--- src/rtl/gcttt_pkg.sv ---
// Shared constants and types for the grid cursor controller and its grid-side peers.
package gcttt_pkg;

  localparam int GRID_N    = 3;
  localparam int COORD_W   = 4;
  localparam int NUM_CELLS = GRID_N * GRID_N;

  localparam logic [COORD_W-1:0] CELL_FIRST = 4'd0;
  localparam logic [COORD_W-1:0] CELL_LAST  = 4'd8;

  // Button vector layout: a higher bit index means a higher priority
  localparam int BTN_W     = 5;
  localparam int BTN_RIGHT = 0;
  localparam int BTN_LEFT  = 1;
  localparam int BTN_DOWN  = 2;
  localparam int BTN_UP    = 3;
  localparam int BTN_SEL   = 4;

  typedef enum logic [1:0] {
    IDLE   = 2'd0,
    ARMED  = 2'd1,
    COMMIT = 2'd2,
    HOLD   = 2'd3
  } gc_state_e;

endpackage

--- src/rtl/grid_cursor_ctrl_if.sv ---
// Write port between the cursor controller (master) and the grid coordinate register (slave).
interface grid_cursor_ctrl_if #(
  parameter int GRID_N  = gcttt_pkg::GRID_N,
  parameter int COORD_W = gcttt_pkg::COORD_W
);

  logic [COORD_W-1:0]       coord_out;
  logic                     write_en;
  logic                     reject;
  logic [GRID_N*GRID_N-1:0] occ_mask;

  modport master (
    output coord_out,
    output write_en,
    output reject,
    input  occ_mask
  );

  modport slave (
    input  coord_out,
    input  write_en,
    input  reject,
    output occ_mask
  );

endinterface

--- src/rtl/btn_edge.sv ---
// N-bit registered rising-edge detector; history resets to all-ones so a
// level held high through reset never produces an event.
module btn_edge #(
  parameter int N = 1
) (
  input  logic         clk,
  input  logic         rst,
  input  logic [N-1:0] din,
  output logic [N-1:0] rise
);

  logic [N-1:0] prev_r;
  logic [N-1:0] rise_r;

  // Sample history and register the one-cycle rise pulses
  always_ff @(posedge clk) begin
    if (rst) begin
      prev_r <= {N{1'b1}};
      rise_r <= {N{1'b0}};
    end else begin
      prev_r <= din;
      rise_r <= din & ~prev_r;
    end
  end

  assign rise = rise_r;

endmodule

--- src/rtl/grid_cursor_ctrl.sv ---
// Turns debounced button presses into a grid cursor and issues one guarded
// write per select into the grid coordinate register.
module grid_cursor_ctrl #(
  parameter int GRID_N      = gcttt_pkg::GRID_N,
  parameter int COORD_W     = gcttt_pkg::COORD_W,
  parameter bit WRAP        = 1'b1,
  parameter int HOLD_CYCLES = 4
) (
  input  logic                clk,
  input  logic                rst,
  input  logic                enable,
  input  logic                btn_up,
  input  logic                btn_down,
  input  logic                btn_left,
  input  logic                btn_right,
  input  logic                btn_sel,
  grid_cursor_ctrl_if.master  wr,
  output logic [1:0]          cursor_row,
  output logic [1:0]          cursor_col
);

  import gcttt_pkg::*;

  localparam logic [1:0] EDGE_MAX  = 2'(GRID_N - 1);
  localparam logic [7:0] HOLD_LOAD = 8'(HOLD_CYCLES - 1);

  logic [BTN_W-1:0]   btn_s;
  logic [BTN_W-1:0]   rise_s;
  logic [1:0]         row_nxt_s;
  logic [1:0]         col_nxt_s;
  logic [COORD_W-1:0] coord_nxt_s;
  logic               move_s;
  logic               occ_hit_s;

  gc_state_e          state_r;
  logic [1:0]         row_r;
  logic [1:0]         col_r;
  logic [COORD_W-1:0] coord_r;
  logic               write_en_r;
  logic               reject_r;
  logic [7:0]         hold_cnt_r;

  assign btn_s = {btn_sel, btn_up, btn_down, btn_left, btn_right};

  btn_edge #(.N(BTN_W)) u_btn_edge (
    .clk  (clk),
    .rst  (rst),
    .din  (btn_s),
    .rise (rise_s)
  );

  // Next cursor position from the highest-priority move event
  always_comb begin
    row_nxt_s = row_r;
    col_nxt_s = col_r;
    move_s    = 1'b1;
    if (rise_s[BTN_UP]) begin
      if (row_r == 2'd0) begin
        row_nxt_s = WRAP ? EDGE_MAX : 2'd0;
      end else begin
        row_nxt_s = row_r - 2'd1;
      end
    end else if (rise_s[BTN_DOWN]) begin
      if (row_r == EDGE_MAX) begin
        row_nxt_s = WRAP ? 2'd0 : EDGE_MAX;
      end else begin
        row_nxt_s = row_r + 2'd1;
      end
    end else if (rise_s[BTN_LEFT]) begin
      if (col_r == 2'd0) begin
        col_nxt_s = WRAP ? EDGE_MAX : 2'd0;
      end else begin
        col_nxt_s = col_r - 2'd1;
      end
    end else if (rise_s[BTN_RIGHT]) begin
      if (col_r == EDGE_MAX) begin
        col_nxt_s = WRAP ? 2'd0 : EDGE_MAX;
      end else begin
        col_nxt_s = col_r + 2'd1;
      end
    end else begin
      move_s = 1'b0;
    end
  end

  assign coord_nxt_s = COORD_W'(row_nxt_s) * COORD_W'(GRID_N) + COORD_W'(col_nxt_s);
  assign occ_hit_s   = wr.occ_mask[coord_r];

  // Control FSM; a select outranks any move seen in the same cycle
  always_ff @(posedge clk) begin
    if (rst) begin
      state_r    <= IDLE;
      row_r      <= 2'd0;
      col_r      <= 2'd0;
      coord_r    <= {COORD_W{1'b0}};
      write_en_r <= 1'b0;
      reject_r   <= 1'b0;
      hold_cnt_r <= 8'd0;
    end else begin
      write_en_r <= 1'b0;
      reject_r   <= 1'b0;
      case (state_r)
        IDLE: begin
          if (enable) begin
            state_r <= ARMED;
          end else begin
            state_r <= IDLE;
          end
        end
        ARMED: begin
          if (!enable) begin
            state_r <= IDLE;
          end else if (rise_s[BTN_SEL]) begin
            if (occ_hit_s) begin
              reject_r <= 1'b1;
            end else begin
              state_r    <= COMMIT;
              write_en_r <= 1'b1;
            end
          end else if (move_s) begin
            row_r   <= row_nxt_s;
            col_r   <= col_nxt_s;
            coord_r <= coord_nxt_s;
          end else begin
            state_r <= ARMED;
          end
        end
        COMMIT: begin
          state_r    <= HOLD;
          hold_cnt_r <= HOLD_LOAD;
        end
        HOLD: begin
          if (hold_cnt_r == 8'd0) begin
            state_r <= enable ? ARMED : IDLE;
          end else begin
            hold_cnt_r <= hold_cnt_r - 8'd1;
          end
        end
        default: begin
          state_r <= IDLE;
        end
      endcase
    end
  end

  assign wr.coord_out = coord_r;
  assign wr.write_en  = write_en_r;
  assign wr.reject    = reject_r;
  assign cursor_row   = row_r;
  assign cursor_col   = col_r;

endmodule
--- src/flat_wrapper.sv ---
// flat-port wrapper written by rule: the top's interface ports become plain ports
module grid_cursor_ctrl_flat import gcttt_pkg::*;
#(
  parameter int GRID_N      = gcttt_pkg::GRID_N,
  parameter int COORD_W     = gcttt_pkg::COORD_W,
  parameter bit WRAP        = 1'b1,
  parameter int HOLD_CYCLES = 4
)
  (clk, rst, enable, btn_up, btn_down, btn_left, btn_right, btn_sel, cursor_row, cursor_col, wr_coord_out, wr_write_en, wr_reject, wr_occ_mask);
  grid_cursor_ctrl_if #(.GRID_N(GRID_N), .COORD_W(COORD_W)) wr_i ();
  input  logic clk;
  input  logic rst;
  input  logic enable;
  input  logic btn_up;
  input  logic btn_down;
  input  logic btn_left;
  input  logic btn_right;
  input  logic btn_sel;
  output logic [1:0] cursor_row;
  output logic [1:0] cursor_col;
  output wire logic [$bits(wr_i.coord_out)-1:0] wr_coord_out;
  output wire logic [$bits(wr_i.write_en)-1:0] wr_write_en;
  output wire logic [$bits(wr_i.reject)-1:0] wr_reject;
  input wire logic [$bits(wr_i.occ_mask)-1:0] wr_occ_mask;
  assign wr_coord_out = wr_i.coord_out;
  assign wr_write_en = wr_i.write_en;
  assign wr_reject = wr_i.reject;
  assign wr_i.occ_mask = wr_occ_mask;
  grid_cursor_ctrl #(.GRID_N(GRID_N), .COORD_W(COORD_W), .WRAP(WRAP), .HOLD_CYCLES(HOLD_CYCLES)) u_core (.clk(clk), .rst(rst), .enable(enable), .btn_up(btn_up), .btn_down(btn_down), .btn_left(btn_left), .btn_right(btn_right), .btn_sel(btn_sel), .wr(wr_i), .cursor_row(cursor_row), .cursor_col(cursor_col));
endmodule
--- config.mk ---
export PLATFORM = asap7
export DESIGN_NAME = grid_cursor_ctrl_flat
export DESIGN_NICKNAME = d
export VERILOG_FILES = /design/src/rtl/gcttt_pkg.sv /design/src/rtl/grid_cursor_ctrl_if.sv /design/src/rtl/btn_edge.sv /design/src/rtl/grid_cursor_ctrl.sv /design/src/flat_wrapper.sv
export SDC_FILE = /design/constraint.sdc
export NUM_CORES = 1
export LEC_CHECK = 0
export BUFFER_PORTS_ARGS = -buffer_cell BUFx2_ASAP7_75t_R
export CORE_MARGIN = 1
export CORE_UTILIZATION = 62
export CORNER = BC
export CTS_CLUSTER_SIZE = 40
export DETAILED_ROUTE_END_ITERATION = 8
export HOLD_SLACK_MARGIN = 2.0
export PLACE_DENSITY = 0.86
export SETUP_SLACK_MARGIN = 5.0
export SYNTH_ARGS = -nofsm -noshare
export SYNTH_HDL_FRONTEND = slang
export SYNTH_SLANG_ARGS = --single-unit
--- constraint.sdc ---
# times in ps, capacitances in fF
create_clock -name clk -period 490 [get_ports clk]
set_input_delay 73.5 -clock clk [delete_from_list [all_inputs] [get_ports clk]]
set_output_delay 73.5 -clock clk [all_outputs]
set_load 10 [all_outputs]
Word level (Yosys, flattened, before mapping)
Cells that the tools add are included.
Widths: inputs -> output; s select.
{"block": "classes", "addsub": 6, "mul": 1, "magnitude_cmp": 1, "n_eq_ne": 9, "n_mux": 27, "n_bitwise": 5, "n_reduce_logical": 9}
{"op": "$mux 2", "n": 15}
{"op": "$pmux 8 s2", "n": 1}
{"op": "$eq 2x2->1 const B", "n": 4}
{"op": "$logic_not 8->1", "n": 1}
{"op": "$mux 1", "n": 8}
{"op": "$mux 8", "n": 1}
{"op": "$ne 4x4->1 const B", "n": 2}
{"op": "$pmux 2 s4", "n": 1}
{"op": "$sub 8x1->8 const B", "n": 1}
{"op": "$logic_not 2->1", "n": 3}
{"op": "$and 5x5->5", "n": 1}
{"op": "$lt 4x5->1 const B", "n": 1}
{"op": "$not 5->5", "n": 1}
{"op": "$add 2x1->2 const B", "n": 2}
{"op": "$add 4x2->4", "n": 1}
{"op": "$bmux 1 s4", "n": 1}
{"op": "$mul 2x2->4 const B", "n": 1}
{"op": "$reduce_and 4->1", "n": 1}
{"op": "$reduce_or 4->1", "n": 1}
{"op": "$sub 2x1->2 const B", "n": 2}
{"op": "$not 1->1", "n": 3}
{"op": "$reduce_and 3->1", "n": 1}
{"op": "$eq 2x1->1 const B", "n": 1}
{"op": "$ne 2x1->1 const B", "n": 1}
{"op": "3 further kinds", "n": 3}
{"block": "word_totals", "regBits": 30, "input_bits": 17, "output_inout_bits": 10, "elab_cells": 67}

Depth between registers and ports, before layout
Gate-level depths: netlist of the first run.
{"block": "depth", "depth_word": 8, "depth_mapped": 8, "depth_no_buf": 6}

Modules after synthesis
Synthesis of the first run repeated with hierarchy kept, for this count alone.
{"block": "hier_totals", "hier_cells": 187, "hier_area_um2": 23.299}
{"mod": "grid_cursor_ctrl", "n_inst": 1, "cells_each": 161, "area_each_um2": 18.983}
{"mod": "btn_edge", "n_inst": 1, "cells_each": 26, "area_each_um2": 4.316}

Worst setup path after synthesis of the first run
Ideal clock, no wire load.
{"block": "synth_timing", "path_type": "register to register", "startpoint": "register u_core.col_r[1], in the netlist u_core.cursor_col[1]", "endpoint": "register u_core.coord_r[1], in the netlist u_core.wr.coord_out[1]", "setup_time_ps": 15.2, "t_arrival_ps": 190.7, "required_ps": 474.8, "slack_ps": 284.1, "path_stages_with_launch": 8, "path_buffers": 1, "synth_period_minus_slack_ps": 205.9, "path_cell_list": "DFFHQNx1 BUFx6f INVx1 AO211x2 OA21x2 XNOR2x1 XNOR2x1 OA211x2"}
{"block": "synth_between", "elab_chain_cells": 7, "elab_cells_between_ends": 11}
{"element": "from (decl)", "line": "grid_cursor_ctrl.sv:37", "rtl": "logic [1:0] col_r;"}
{"element": "from (signal assigned)", "line": "grid_cursor_ctrl.sv:122", "rtl": "col_r <= col_nxt_s;"}
{"element": "$add 2x1->2 or $eq 2x2->1 (tied branches)", "line": "grid_cursor_ctrl.sv:79, grid_cursor_ctrl.sv:76"}
{"element": "$mux 2", "line": "grid_cursor_ctrl.sv:76", "rtl": "if (col_r == EDGE_MAX) begin"}
{"element": "$mux 2", "line": "grid_cursor_ctrl.sv:75", "rtl": "end else if (rise_s[BTN_RIGHT]) begin"}
{"element": "$mux 2", "line": "grid_cursor_ctrl.sv:69", "rtl": "end else if (rise_s[BTN_LEFT]) begin"}
{"element": "$mux 2", "line": "grid_cursor_ctrl.sv:63", "rtl": "end else if (rise_s[BTN_DOWN]) begin"}
{"element": "$mux 2 *", "line": "grid_cursor_ctrl.sv:57", "rtl": "if (rise_s[BTN_UP]) begin"}
{"element": "$add 4x2->4 *", "line": "grid_cursor_ctrl.sv:86", "rtl": "assign coord_nxt_s = COORD_W'(row_nxt_s) * COORD_W'(GRID_N) + COORD_W'(col_nxt_s);"}
{"element": "to (signal assigned)", "line": "grid_cursor_ctrl.sv:95", "rtl": "coord_r <= {COORD_W{1'b0}};"}
{"element": "to (signal assigned)", "line": "grid_cursor_ctrl.sv:123", "rtl": "coord_r <= coord_nxt_s;"}
{"element": "to (decl)", "line": "grid_cursor_ctrl.sv:38", "rtl": "logic [COORD_W-1:0] coord_r;"}
Every way passes the cells marked *; elsewhere a longest branch is shown, timed or not.
A chain may end at the register's enable or synchronous reset.

Worst setup path after layout of the first run
{"block": "layout_timing", "startpoint": "register u_core.u_btn_edge.rise_r[3], in the netlist u_core.u_btn_edge.rise[3]", "endpoint": "register u_core.state_r[1]"}
{"block": "layout_between", "elab_chain_cells": 3}
{"element": "from (decl)", "line": "btn_edge.sv:13", "rtl": "logic [N-1:0] rise_r;"}
{"element": "from (signal assigned)", "line": "btn_edge.sv:19", "rtl": "rise_r <= {N{1'b0}};"}
{"element": "from (signal assigned)", "line": "btn_edge.sv:22", "rtl": "rise_r <= din & ~prev_r;"}
{"element": "$mux 1", "line": "grid_cursor_ctrl.sv:57"}
{"element": "$ne 4x4->1 (no source line)"}
{"element": "$reduce_and 3->1 (no source line)"}
{"element": "to (signal assigned)", "line": "grid_cursor_ctrl.sv:134", "rtl": "state_r <= enable ? ARMED : IDLE;"}
{"element": "to (decl)", "line": "grid_cursor_ctrl.sv:35", "rtl": "gc_state_e state_r;"}
No other way between the ends.

==> out/results.txt, run 1 <==
Status -> completed
Worst-Skew Late Latency -> 36 ps
Sequential share of the synthesized area -> 0.353
Min-Delay Path Class -> flop to flop
Largest family of logic cells by synthesized area -> simple AND/OR/NAND/NOR gates
Skew final -> 2.69 ps
Via density -> 6.52
Synthesized flop and latch total -> 30
M3 routed WL -> 208 µm
Worst Setup Slack, final -> 250 ps
Grt total ovfl -> 0
Fin nets -> 228
Switch share -> 0.262
Leakage power -> 17.6 nW
Worst setup SP type -> flop
Synthesized Nets -> 205
Number of global-route vias before repair -> 1,573
CTS tree -> done
Hold Fails Final Rpt -> 0
Max Clk Rate -> 4160 MHz
Register area -> 8.75 µm²
Netlist cell types -> 42
Place WS -> 251 ps
XOR/XNOR Fraction of Synth Area -> 0.0465
Final Power -> 169 µW
Commonest non-fill, non-tap cell in the layout -> BUFx2
Area share of fa/ha/maj cells after synthesis -> 0
RSZ-0062 raised after global routing -> no
Critical Path Sink Type -> flop
Synth Flop Type -> DFFHQNx1
GP Congestion -> 0.550
CP Class -> flop to flop
Clock share of power -> 0.284
M4 routed WL -> 37 µm
Maximum level of the CTS H-tree -> 2
Post-cts sizing count -> 0
YS warnings -> 1
Compound-Gate Fraction of Synth Area -> 0.217
Top Ports -> 27
Synth area leader -> DFFHQNx1
Mean Syn Cell Area -> 0.132 µm²
Comb pwr share -> 0.140
Synth-to-Final Area Change -> 10.1%
Sequential share of power -> 0.576
Port-buffer cells -> 26
Detailed Route Iter0 Violations -> 49
Hold-fix buffers, CTS -> 0
Die width -> 8.32 µm
Arr. time, crit path -> 267 ps
Post-route ant nets -> 0
Cells after synthesis -> 188
P_sw -> 44.2 µW
Worst Max-Slew Pin Slew -> 104 ps
Worst EP required -> 517 ps
Starting Density -> 0.636
Post-synthesis instance area -> 24.8 µm²
Endpoints failing setup -> 0
Gr usage total -> 0.0764
Maximum number of pins on one net before global-route repair -> 19
Area of the multi-input gates -> 13.6 µm²
WHS -> 30.8 ps
Top area cells in the synthesized netlist -> DFFHQNx1 (35%), NAND2x1 (5.7%), OA211x2 (5.7%), AND3x1 (4.9%), INVx1 (3.9%)
Per-cell routed wire length -> 1.57 µm
Via count -> 1,675
Setup TNS -> 0 ps
R2R Setup Slk -> 250 ps
Sink Count -> 30
Number of diodes -> 0
Post-CTS setup buffers -> 0
Area of the die -> 69.2 µm²
Ys async rst share -> 0
Fillers -> 206
Crit path max fanout -> 17
Initial DRT Pass Iterations -> 3
Peak VDD IR -> 1.77 mV
Slew Viols, Final -> 0
Internal power -> 125 µW
Tmin final -> 240 ps
Commonest cells after routing, fill and taps aside -> BUFx2 (33), DFFHQNx1 (30), INVx1 (22)
Share of post-route cells with drive strength above 1 -> 0.393
P per Cell Area -> 6190 nW/µm²
Dpl hpwl -> 319 µm
Total Wirelength -> 404 µm
Number of buffers created by CTS -> 5
Final Cycle Share -> 0.490
First-pass GRT wire length -> 666 µm
Top Layer Used -> M5
CTS root buf -> BUFx2
Top cell type's share of synthesized area -> 0.353
Utilization after layout -> 0.701
Core Region -> 38.9 µm²
Rows -> 23
Height of the chip -> 8.32 µm
Clk slew on worst S/H paths -> 19 ps
M2 WL -> 149 µm
DRC viols -> 0
Simple-gate share of the synthesized area -> 0.287
Clock tree buffer depth -> 2
Max-cap violations -> 0
Worst slew margin -> 0.676
==> cell families (layout without fill, tap and decap cells) <==
group | after synthesis | after routing
buffers and inverters | 34 | 57
xor gates and xnor gates | 7 | 7
DFF | 30 | 30
AOI/OAI and AO/OA | 44 | 44
and+or+nand+nor | 73 | 73
==> flip-flops by register name, summed over array words and instances, names as in the netlist <==
register	count
u_core.hold_cnt_r	8
u_core.u_btn_edge.prev_r	5
u_core.u_btn_edge.rise	5
u_core.wr.coord_out	4
u_core.cursor_col	2
u_core.cursor_row	2
u_core.state_r	2
u_core.wr.reject	1
u_core.wr.write_en	1
==> layer usage <==
| layer | up-vias | global-route usage |
|---|---|---|
| M7 | - | 0 |
| M6 | 0 | 0 |
| M5 | 0 | 0.0211 |
| M4 | 11 | 0.0378 |
| M3 | 74 | 0.162 |
| M2 | 898 | 0.151 |
| M1 | 692 | - |
==> path summary, 6_finish.rpt <==
kind	start	end	depth (start not counted)
setup / recovery	u_core.u_btn_edge.rise[3]	u_core.state_r[1]	6
hold / removal	u_core.u_btn_edge.prev_r[1]	u_core.u_btn_edge.rise[1]	1
setup reg to reg	u_core.u_btn_edge.rise[3]	u_core.state_r[1]	6
hold reg to reg	u_core.u_btn_edge.prev_r[1]	u_core.u_btn_edge.rise[1]	1
==> cell usage after synthesis, types with 2 or more instances <==
master and n:
AND2x2 7, AND3x1 14, AND4x1 4, AND4x2 3
AO21x1 8, AO221x1 2, AOI21x1 8, BUFx2 3
BUFx3 2, BUFx6f 4, DFFHQNx1 30, INVx1 22
NAND2x1 16, NOR2x1 6, OA211x2 12, OA21x2 3
OAI21x1 3, OAI22x1 2, OR2x2 9, OR3x1 2
OR4x1 3, XNOR2x1 2, XNOR2x2 2, XOR2x2 3
==> metrics by stage <==
| stage | std cells | area [µm²] |
|---|---|---|
| 2_1_floorplan | 188 | 24.8 |
| 3_3_place_gp | 250 | 26.8 |
| 3_5_place_dp | 250 | 26.8 |
| 4_1_cts | 257 | 27.3 |
| 5_1_grt | 257 | 27.3 |
| 6_report | 257 | 27.3 |
==> worst max-delay path, cell delays in order (launching register included) <==
cell      delay, ps
DFFHQNx1         57
AND2x4           24
AND3x1           18
OR5x1            57
OAI21x1          29
OR4x2            37
OAI21x1           6
==> power groups by stage <==
| stage | combinational [mW] | clock (mW) | sequential, mW |
|---|---|---|---|
| after global placement | 0.0232 | 0 | 0.101 |
| after floorplan | 0.0213 | 0 | 0.0990 |
| after global routing | 0.0245 | 0.0511 | 0.0972 |
| final | 0.0237 | 0.0478 | 0.0972 |
| after detailed placement | 0.0237 | 0 | 0.101 |
| after CTS | 0.0238 | 0.0484 | 0.0972 |
==> cell type report <==
type | instances | share of cell area
inverters | 24 | 0.0412
repair buffers | 26 | 0.0695
well taps | 46 | 0.0492
multi-input cells | 124 | 0.501
clock buffers | 7 | 0.0187
flip-flops and latches | 30 | 0.321
Note: power is estimated with default switching activity, not from simulation.
==> run 2, diff against run 1 <==
--- a/config.mk
+++ b/config.mk
@@ -5,14 +5,15 @@
 export SDC_FILE = /design/constraint.sdc
 export NUM_CORES = 1
 export LEC_CHECK = 0
+export ABC_AREA = 1
 export BUFFER_PORTS_ARGS = -buffer_cell BUFx2_ASAP7_75t_R
 export CORE_MARGIN = 1
-export CORE_UTILIZATION = 62
+export CORE_UTILIZATION = 52
 export CORNER = BC
 export CTS_CLUSTER_SIZE = 40
 export DETAILED_ROUTE_END_ITERATION = 8
 export HOLD_SLACK_MARGIN = 2.0
-export PLACE_DENSITY = 0.86
+export PLACE_DENSITY = 0.77
 export SETUP_SLACK_MARGIN = 5.0
 export SYNTH_ARGS = -nofsm -noshare
 export SYNTH_HDL_FRONTEND = slang
==> constraint.sdc (replaced) <==
# times in ps, capacitances in fF
create_clock -name clk -period 220 [get_ports clk]
set_input_delay 33 -clock clk [delete_from_list [all_inputs] [get_ports clk]]
set_output_delay 33 -clock clk [all_outputs]
set_load 10 [all_outputs]
==> out/results.txt, run 2 <==
Mean Syn Cell Area -> 0.127 µm² (-3.8%)
Post-route ant nets -> 0 (unchanged)
First-pass GRT wire length -> 702 µm (+5.4%)
Setup TNS -> 0 ps (unchanged)
Fin nets -> 259 (+14%)
Skew final -> 3.08 ps (+0.384 ps)
M4 routed WL -> 30 µm (-19%)
Top cell type's share of synthesized area -> 0.330 (-0.0230)
CP Class -> flop to flop
Worst setup SP type -> flop
Core Region -> 49.7 µm² (+28%)
Top Ports -> 27 (unchanged)
Netlist cell types -> 32 (-24%)
Slew Viols, Final -> 0 (unchanged)
Cell area after layout -> 31.1 µm² (+14%)
Number of global-route vias before repair -> 1,666 (+5.9%)
Status -> completed
WHS Path Cells -> 2 (+1)
Leakage power -> 20.6 nW (+17%)
DRC viols -> 0 (unchanged)
Starting Density -> 0.533 (-0.103)
Largest register FFs -> 8 (unchanged)
R2R Setup Slk -> 18 ps (-232 ps)
End point of the worst hold path -> u_core.u_btn_edge.rise[0]
GP Congestion -> 0.498 (-9.5%)
Initial DRT Pass Iterations -> 2 (-1)
Dpl hpwl -> 320 µm (+0.16%)
Height of the chip -> 9.14 µm (+9.8%)
Synthesized flop and latch total -> 30 (unchanged)
Worst Reg-to-Reg Cells -> 8 (+2)
Synth Flop Type -> DFFHQNx1
M3 routed WL -> 192 µm (-7.7%)
Top area cells in the synthesized netlist -> DFFHQNx1 (33%), AOI21x1 (7.0%), OA21x2 (6.6%), OAI21x1 (6.2%), NOR2x1 (5.9%)
Max-cap violations -> 0 (unchanged)
Per-cell routed wire length -> 1.39 µm (-12%)
Via density -> 5.90 (-9.5%)
Worst EP required -> 248 ps (-269 ps)
Min-Delay Path Class -> input pin to flop
Post-DP Area -> 29.5 µm² (+10%)
Synth area leader -> DFFHQNx1
Worst-Skew Late Latency -> 38 ps (+2 ps)
Fillers -> 282 (+37%)
M2 WL -> 176 µm (+18%)
Clk slew on worst S/H paths -> 24 ps (+5 ps)
Total Wirelength -> 410 µm (+1.5%)
Maximum number of pins on one net before global-route repair -> 17 (-2)
Commonest cells in the netlist -> DFFHQNx1 (30), INVx1 (21), NOR2x1 (18), OA21x2 (17), AOI21x1 (16)
Gr usage total -> 0.0647 (-0.0117)
Final Cycle Share -> 0.918 (+0.428)
Via count -> 1,740 (+3.9%)
Reg2reg start -> u_core.cursor_row[0]
Port-buffer cells -> 26 (unchanged)
Cells after synthesis -> 209 (+11%)
Count leader, synth -> DFFHQNx1
CTS tree -> done
Endpoints failing setup -> 0 (unchanged)
Synth-to-Final Area Change -> 17.3%
Commonest cells after routing, fill and taps aside -> BUFx2 (34), DFFHQNx1 (30), INVx1 (21)
Area of the die -> 83.4 µm² (+21%)
Maximum level of the CTS H-tree -> 2 (unchanged)
Tmin final -> 202 ps (-38.2 ps)
CTS root buf -> BUFx2
Number of diodes -> 0 (unchanged)
Max Clk Rate -> 4950 MHz (+19%)
Rows -> 26 (+13%)
Reg-to-Reg End -> u_core.wr.coord_out[1]
Clock tree buffer depth -> 2 (unchanged)
Utilization after layout -> 0.626 (-0.0752)
Sequential share of the synthesized area -> 0.330 (-0.0230)
Critical Path Sink Type -> flop
Share of post-route cells with drive strength above 1 -> 0.387 (-0.00653)
Arr. time, crit path -> 230 ps (-37 ps)
Grt total ovfl -> 0 (unchanged)
Largest register by flop count -> u_core.hold_cnt_r
Crit path max fanout -> 6 (-11)
Commonest non-fill, non-tap cell in the layout -> BUFx2
Hold Fails Final Rpt -> 0 (unchanged)
RSZ-0062 raised after global routing -> no
P per Cell Area -> 17,300 nW/µm² (+180%)
Detailed Route Iter0 Violations -> 40 (-18%)
Post-cts sizing count -> 0 (unchanged)
Die width -> 9.14 µm (+9.8%)
Worst slew margin -> 0.719 (+0.0428)
Number of buffers created by CTS -> 5 (unchanged)
Worst Min Path Start -> btn_right
Peak VDD IR -> 5.39 mV (+210%)
Synthesized Nets -> 226 (+10%)
Sink Count -> 30 (unchanged)
YS warnings -> 1 (unchanged)
Post-synthesis instance area -> 26.5 µm² (+6.9%)
Worst Max-Slew Pin Slew -> 90.0 ps (-13.7 ps)
Ys async rst share -> 0 (unchanged)
-- run 2: final cells by class --
class	count	area, µm²	share of cell area
clock buffer	7	1.24	0.0399
multi-input combinational	144	15.6	0.503
inverter	30	1.57	0.0507
tap	52	1.52	0.0488
timing repair buffer	31	2.29	0.0737
sequential	30	8.75	0.282
clock inverter	1	0.0729	0.00235
-- run 2: how the worst max path moves through the flow --
stage	start	endpoint	cells past startpoint
2_1_floorplan	u_core.cursor_row[0]	u_core.wr.coord_out[1]	9
3_3_place_gp	u_core.cursor_row[0]	u_core.wr.coord_out[2]	8
3_5_place_dp	u_core.cursor_row[0]	u_core.wr.coord_out[1]	9
4_1_cts	u_core.cursor_row[0]	u_core.wr.coord_out[1]	9
5_1_grt	u_core.cursor_row[0]	u_core.wr.coord_out[1]	9
6_report	u_core.cursor_row[0]	u_core.wr.coord_out[1]	8
-- run 2: worst max-delay path, stage by stage, from the launching register on --
cell	delay [ps]
DFFHQNx1	63
NAND2x2	24
INVx2	10
XOR2x2	28
NAND2x1	17
AOI21x1	13
OAI21x1	14
OAI21x1	10
AOI21x1	9
-- run 2: cells by family after synthesis --
logic type	after synthesis	synth area share
buffers and inverters	35	0.0793
XOR/XNOR	5	0.0319
AO/OA/AOI/OAI	65	0.264
AND/OR/NAND/NOR	74	0.294
flip-flops	30	0.330
-- run 2: report_power, final --
part           internal [mW]  leakage [nW]  switching, mW
Sequential             0.210          4.80        0.00597
Clock                  0.153          1.18         0.0816
Combinational         0.0349          14.6         0.0511
Total                  0.398          20.6          0.139
-- run 2: stage by stage --
step	std cells	setup slack (ps)	power (mW)	hold WS (ps)
5_1_grt	295	7.49	0.551	2.06
4_1_cts	292	18.0	0.538	3.07
6_report	295	18.1	0.537	4.62
3_5_place_dp	284	20.7	0.310	33.5
2_1_floorplan	209	20.4	0.296	33.1
3_3_place_gp	284	23.7	0.309	33.4
-- run 2: routing by layer --
layer / GRT usage / vias to the layer above / share of wire
M6: 0 / 0 / 0
M1: - / 745 / -
M3: 0.120 / 72 / 0.47
M5: 0.0215 / 0 / 0.029
M4: 0.0268 / 13 / 0.073
M2: 0.147 / 910 / 0.43
M7: 0 / - / 0
-- run 2: timing repair --
action | in CTS | in global routing
endpoints found under the hold margin | 0 | 3
hold buffers | 0 | 3
setup buffers | 0 | 0
endpoints found under the setup margin | 0 | 0
==> run 3, diff against run 2 <==
--- a/config.mk
+++ b/config.mk
@@ -7,13 +7,14 @@
 export LEC_CHECK = 0
 export ABC_AREA = 1
 export BUFFER_PORTS_ARGS = -buffer_cell BUFx2_ASAP7_75t_R
+export CORE_ASPECT_RATIO = 1.5
 export CORE_MARGIN = 1
-export CORE_UTILIZATION = 52
+export CORE_UTILIZATION = 62
 export CORNER = BC
 export CTS_CLUSTER_SIZE = 40
 export DETAILED_ROUTE_END_ITERATION = 8
 export HOLD_SLACK_MARGIN = 2.0
-export PLACE_DENSITY = 0.77
+export PLACE_DENSITY = 0.86
 export SETUP_SLACK_MARGIN = 5.0
 export SYNTH_ARGS = -nofsm -noshare
 export SYNTH_HDL_FRONTEND = slang
==> constraint.sdc (replaced) <==
# times in ps, capacitances in fF
create_clock -name clk -period 240 [get_ports clk]
set_input_delay 36 -clock clk [delete_from_list [all_inputs] [get_ports clk]]
set_output_delay 36 -clock clk [all_outputs]
set_load 10 [all_outputs]
==> out/results.txt, run 3 (synthesis results as in run 2) <==
Number of diodes -> 0 (unchanged)
Worst slew margin -> 0.728 (+0.00881)
Maximum number of pins on one net before global-route repair -> 17 (unchanged)
DRC viols -> 0 (unchanged)
Status -> completed
Dpl hpwl -> 352 µm (+10%)
Critical Path Sink Type -> flop
Setup TNS -> 0 ps (unchanged)
First-pass GRT wire length -> 752 µm (+7.1%)
Hold-fix buffers, CTS -> 0 (unchanged)
Initial DRT Pass Iterations -> 2 (unchanged)
Core Region -> 41.4 µm² (-17%)
Worst-Skew Late Latency -> 39 ps (about the same)
Sink Count -> 30 (unchanged)
Post-CTS setup buffers -> 0 (unchanged)
Hold Fails Final Rpt -> 0 (unchanged)
M4 routed WL -> 29 µm (-3.3%)
Register area -> 8.75 µm² (unchanged)
Clock tree buffer depth -> 2 (unchanged)
Endpoints failing setup -> 0 (unchanged)
M3 routed WL -> 238 µm (+24%)
Crit path max fanout -> 5 (-1)
Synth-to-Final Area Change -> 16.2%
Number of buffers created by CTS -> 5 (unchanged)
Area of the multi-input gates -> 15.6 µm² (unchanged)
Post-route ant nets -> 0 (unchanged)
CP Class -> flop to flop
Largest register by flop count -> u_core.hold_cnt_r
Clk slew on worst S/H paths -> 26 ps (+2 ps)
CTS root buf -> BUFx2
Post-cts sizing count -> 0 (unchanged)
Via count -> 1,772 (+1.8%)
Number of global-route vias before repair -> 1,814 (+8.9%)
Top Layer Used -> M5
Grt total ovfl -> 0 (unchanged)
Fin nets -> 255 (-1.5%)
Arr. time, crit path -> 231 ps (about the same)
Via density -> 5.97 (+1.2%)
Total Wirelength -> 435 µm (+6.1%)
Top Ports -> 27 (unchanged)
Peak VDD IR -> 8.45 mV (+57%)
CTS tree -> done
Height of the chip -> 10.0 µm (+9.5%)
Detailed Route Iter0 Violations -> 30 (-25%)
Gr usage total -> 0.0810 (+0.0163)
Max Clk Rate -> 4910 MHz (-0.90%)
Per-cell routed wire length -> 1.46 µm (+5.4%)
WHS Path Cells -> 2 (unchanged)
Share of post-route cells with drive strength above 1 -> 0.377 (-0.0103)
WHS -> 6.51 ps (+1.89 ps)
Commonest non-fill, non-tap cell in the layout -> BUFx2
Max-cap violations -> 0 (unchanged)
Largest register FFs -> 8 (unchanged)
Skew final -> 4.33 ps (+1.26 ps)
Tmin final -> 204 ps (+1.84 ps)
Leakage power -> 20.2 nW (-2.0%)
Min-Delay Path Class -> input pin to flop
RSZ-0062 raised after global routing -> no
Die width -> 7.34 µm (-20%)
Area of the die -> 73.4 µm² (-12%)
M2 WL -> 149 µm (-15%)
Worst Max-Slew Pin Slew -> 87.2 ps (-2.82 ps)
Worst EP required -> 267 ps (+18 ps)
Worst Reg-to-Reg Cells -> 9 (+1)
Port-buffer cells -> 26 (unchanged)
Starting Density -> 0.639 (+0.106)
P per Cell Area -> 15,300 nW/µm² (-12%)
Maximum level of the CTS H-tree -> 2 (unchanged)
Fillers -> 232 (-18%)
GP Congestion -> 0.527 (+5.9%)
Worst setup SP type -> flop
Rows -> 29 (+12%)
Commonest cells after routing, fill and taps aside -> BUFx2 (31), DFFHQNx1 (30), INVx1 (21)
Final Cycle Share -> 0.849 (-0.0688)
Slew Viols, Final -> 0 (unchanged)
-- run 3: critical path, cell delays in order, from the launching register on --
cell and delay (ps):
DFFHQNx1 63, NAND2x2 25, NAND2x1 12, INVx1 10, OAI21x1 14, NAND2x1 19
AOI21x1 13, OAI21x1 14, OAI21x1 10, AOI21x1 9
-- run 3: per-stage QoR --
stage	instance area [µm²]	power, mW	util	instances	setup WS (ps)
finish	30.8	0.470	0.743	297	36.3
global route	30.8	0.480	0.743	297	27.8
CTS	30.8	0.470	0.743	297	36.5
detailed placement	29.6	0.284	0.715	289	40.3
global placement	29.6	0.283	0.715	289	43.1
floorplan	26.5	0.271	-	209	40.4
-- run 3: final timing paths --
kind / start / to / slack, ps
worst max-delay path: u_core.cursor_row[0] / u_core.wr.coord_out[1] / 36
worst min-delay path: btn_down / u_core.u_btn_edge.rise[2] / 7
worst max register to register: u_core.cursor_row[0] / u_core.wr.coord_out[1] / 36
worst min register to register: u_core.u_btn_edge.prev_r[2] / u_core.u_btn_edge.rise[2] / 31
-- run 3: where the power goes --
part	total (mW)	internal [mW]	switching, mW
combinational	0.0783	0.0311	0.0472
sequential	0.198	0.193	0.00554
clock	0.193	0.121	0.0722
total	0.470	0.345	0.125
-- run 3: per-layer routing --
metal / vias up / track usage
M1: 736 / -
M5: 0 / 0.0317
M4: 23 / 0.0225
M2: 940 / 0.155
M3: 73 / 0.179
M7: - / 0
M6: 0 / 0
-- run 3: cell type report --
cell class / instances / area share
multi-input cells: 144 / 0.508
flip-flops and latches: 30 / 0.284
inverters: 30 / 0.0512
clock buffers: 8 / 0.0374
repair buffers: 27 / 0.0644
well taps: 58 / 0.0550
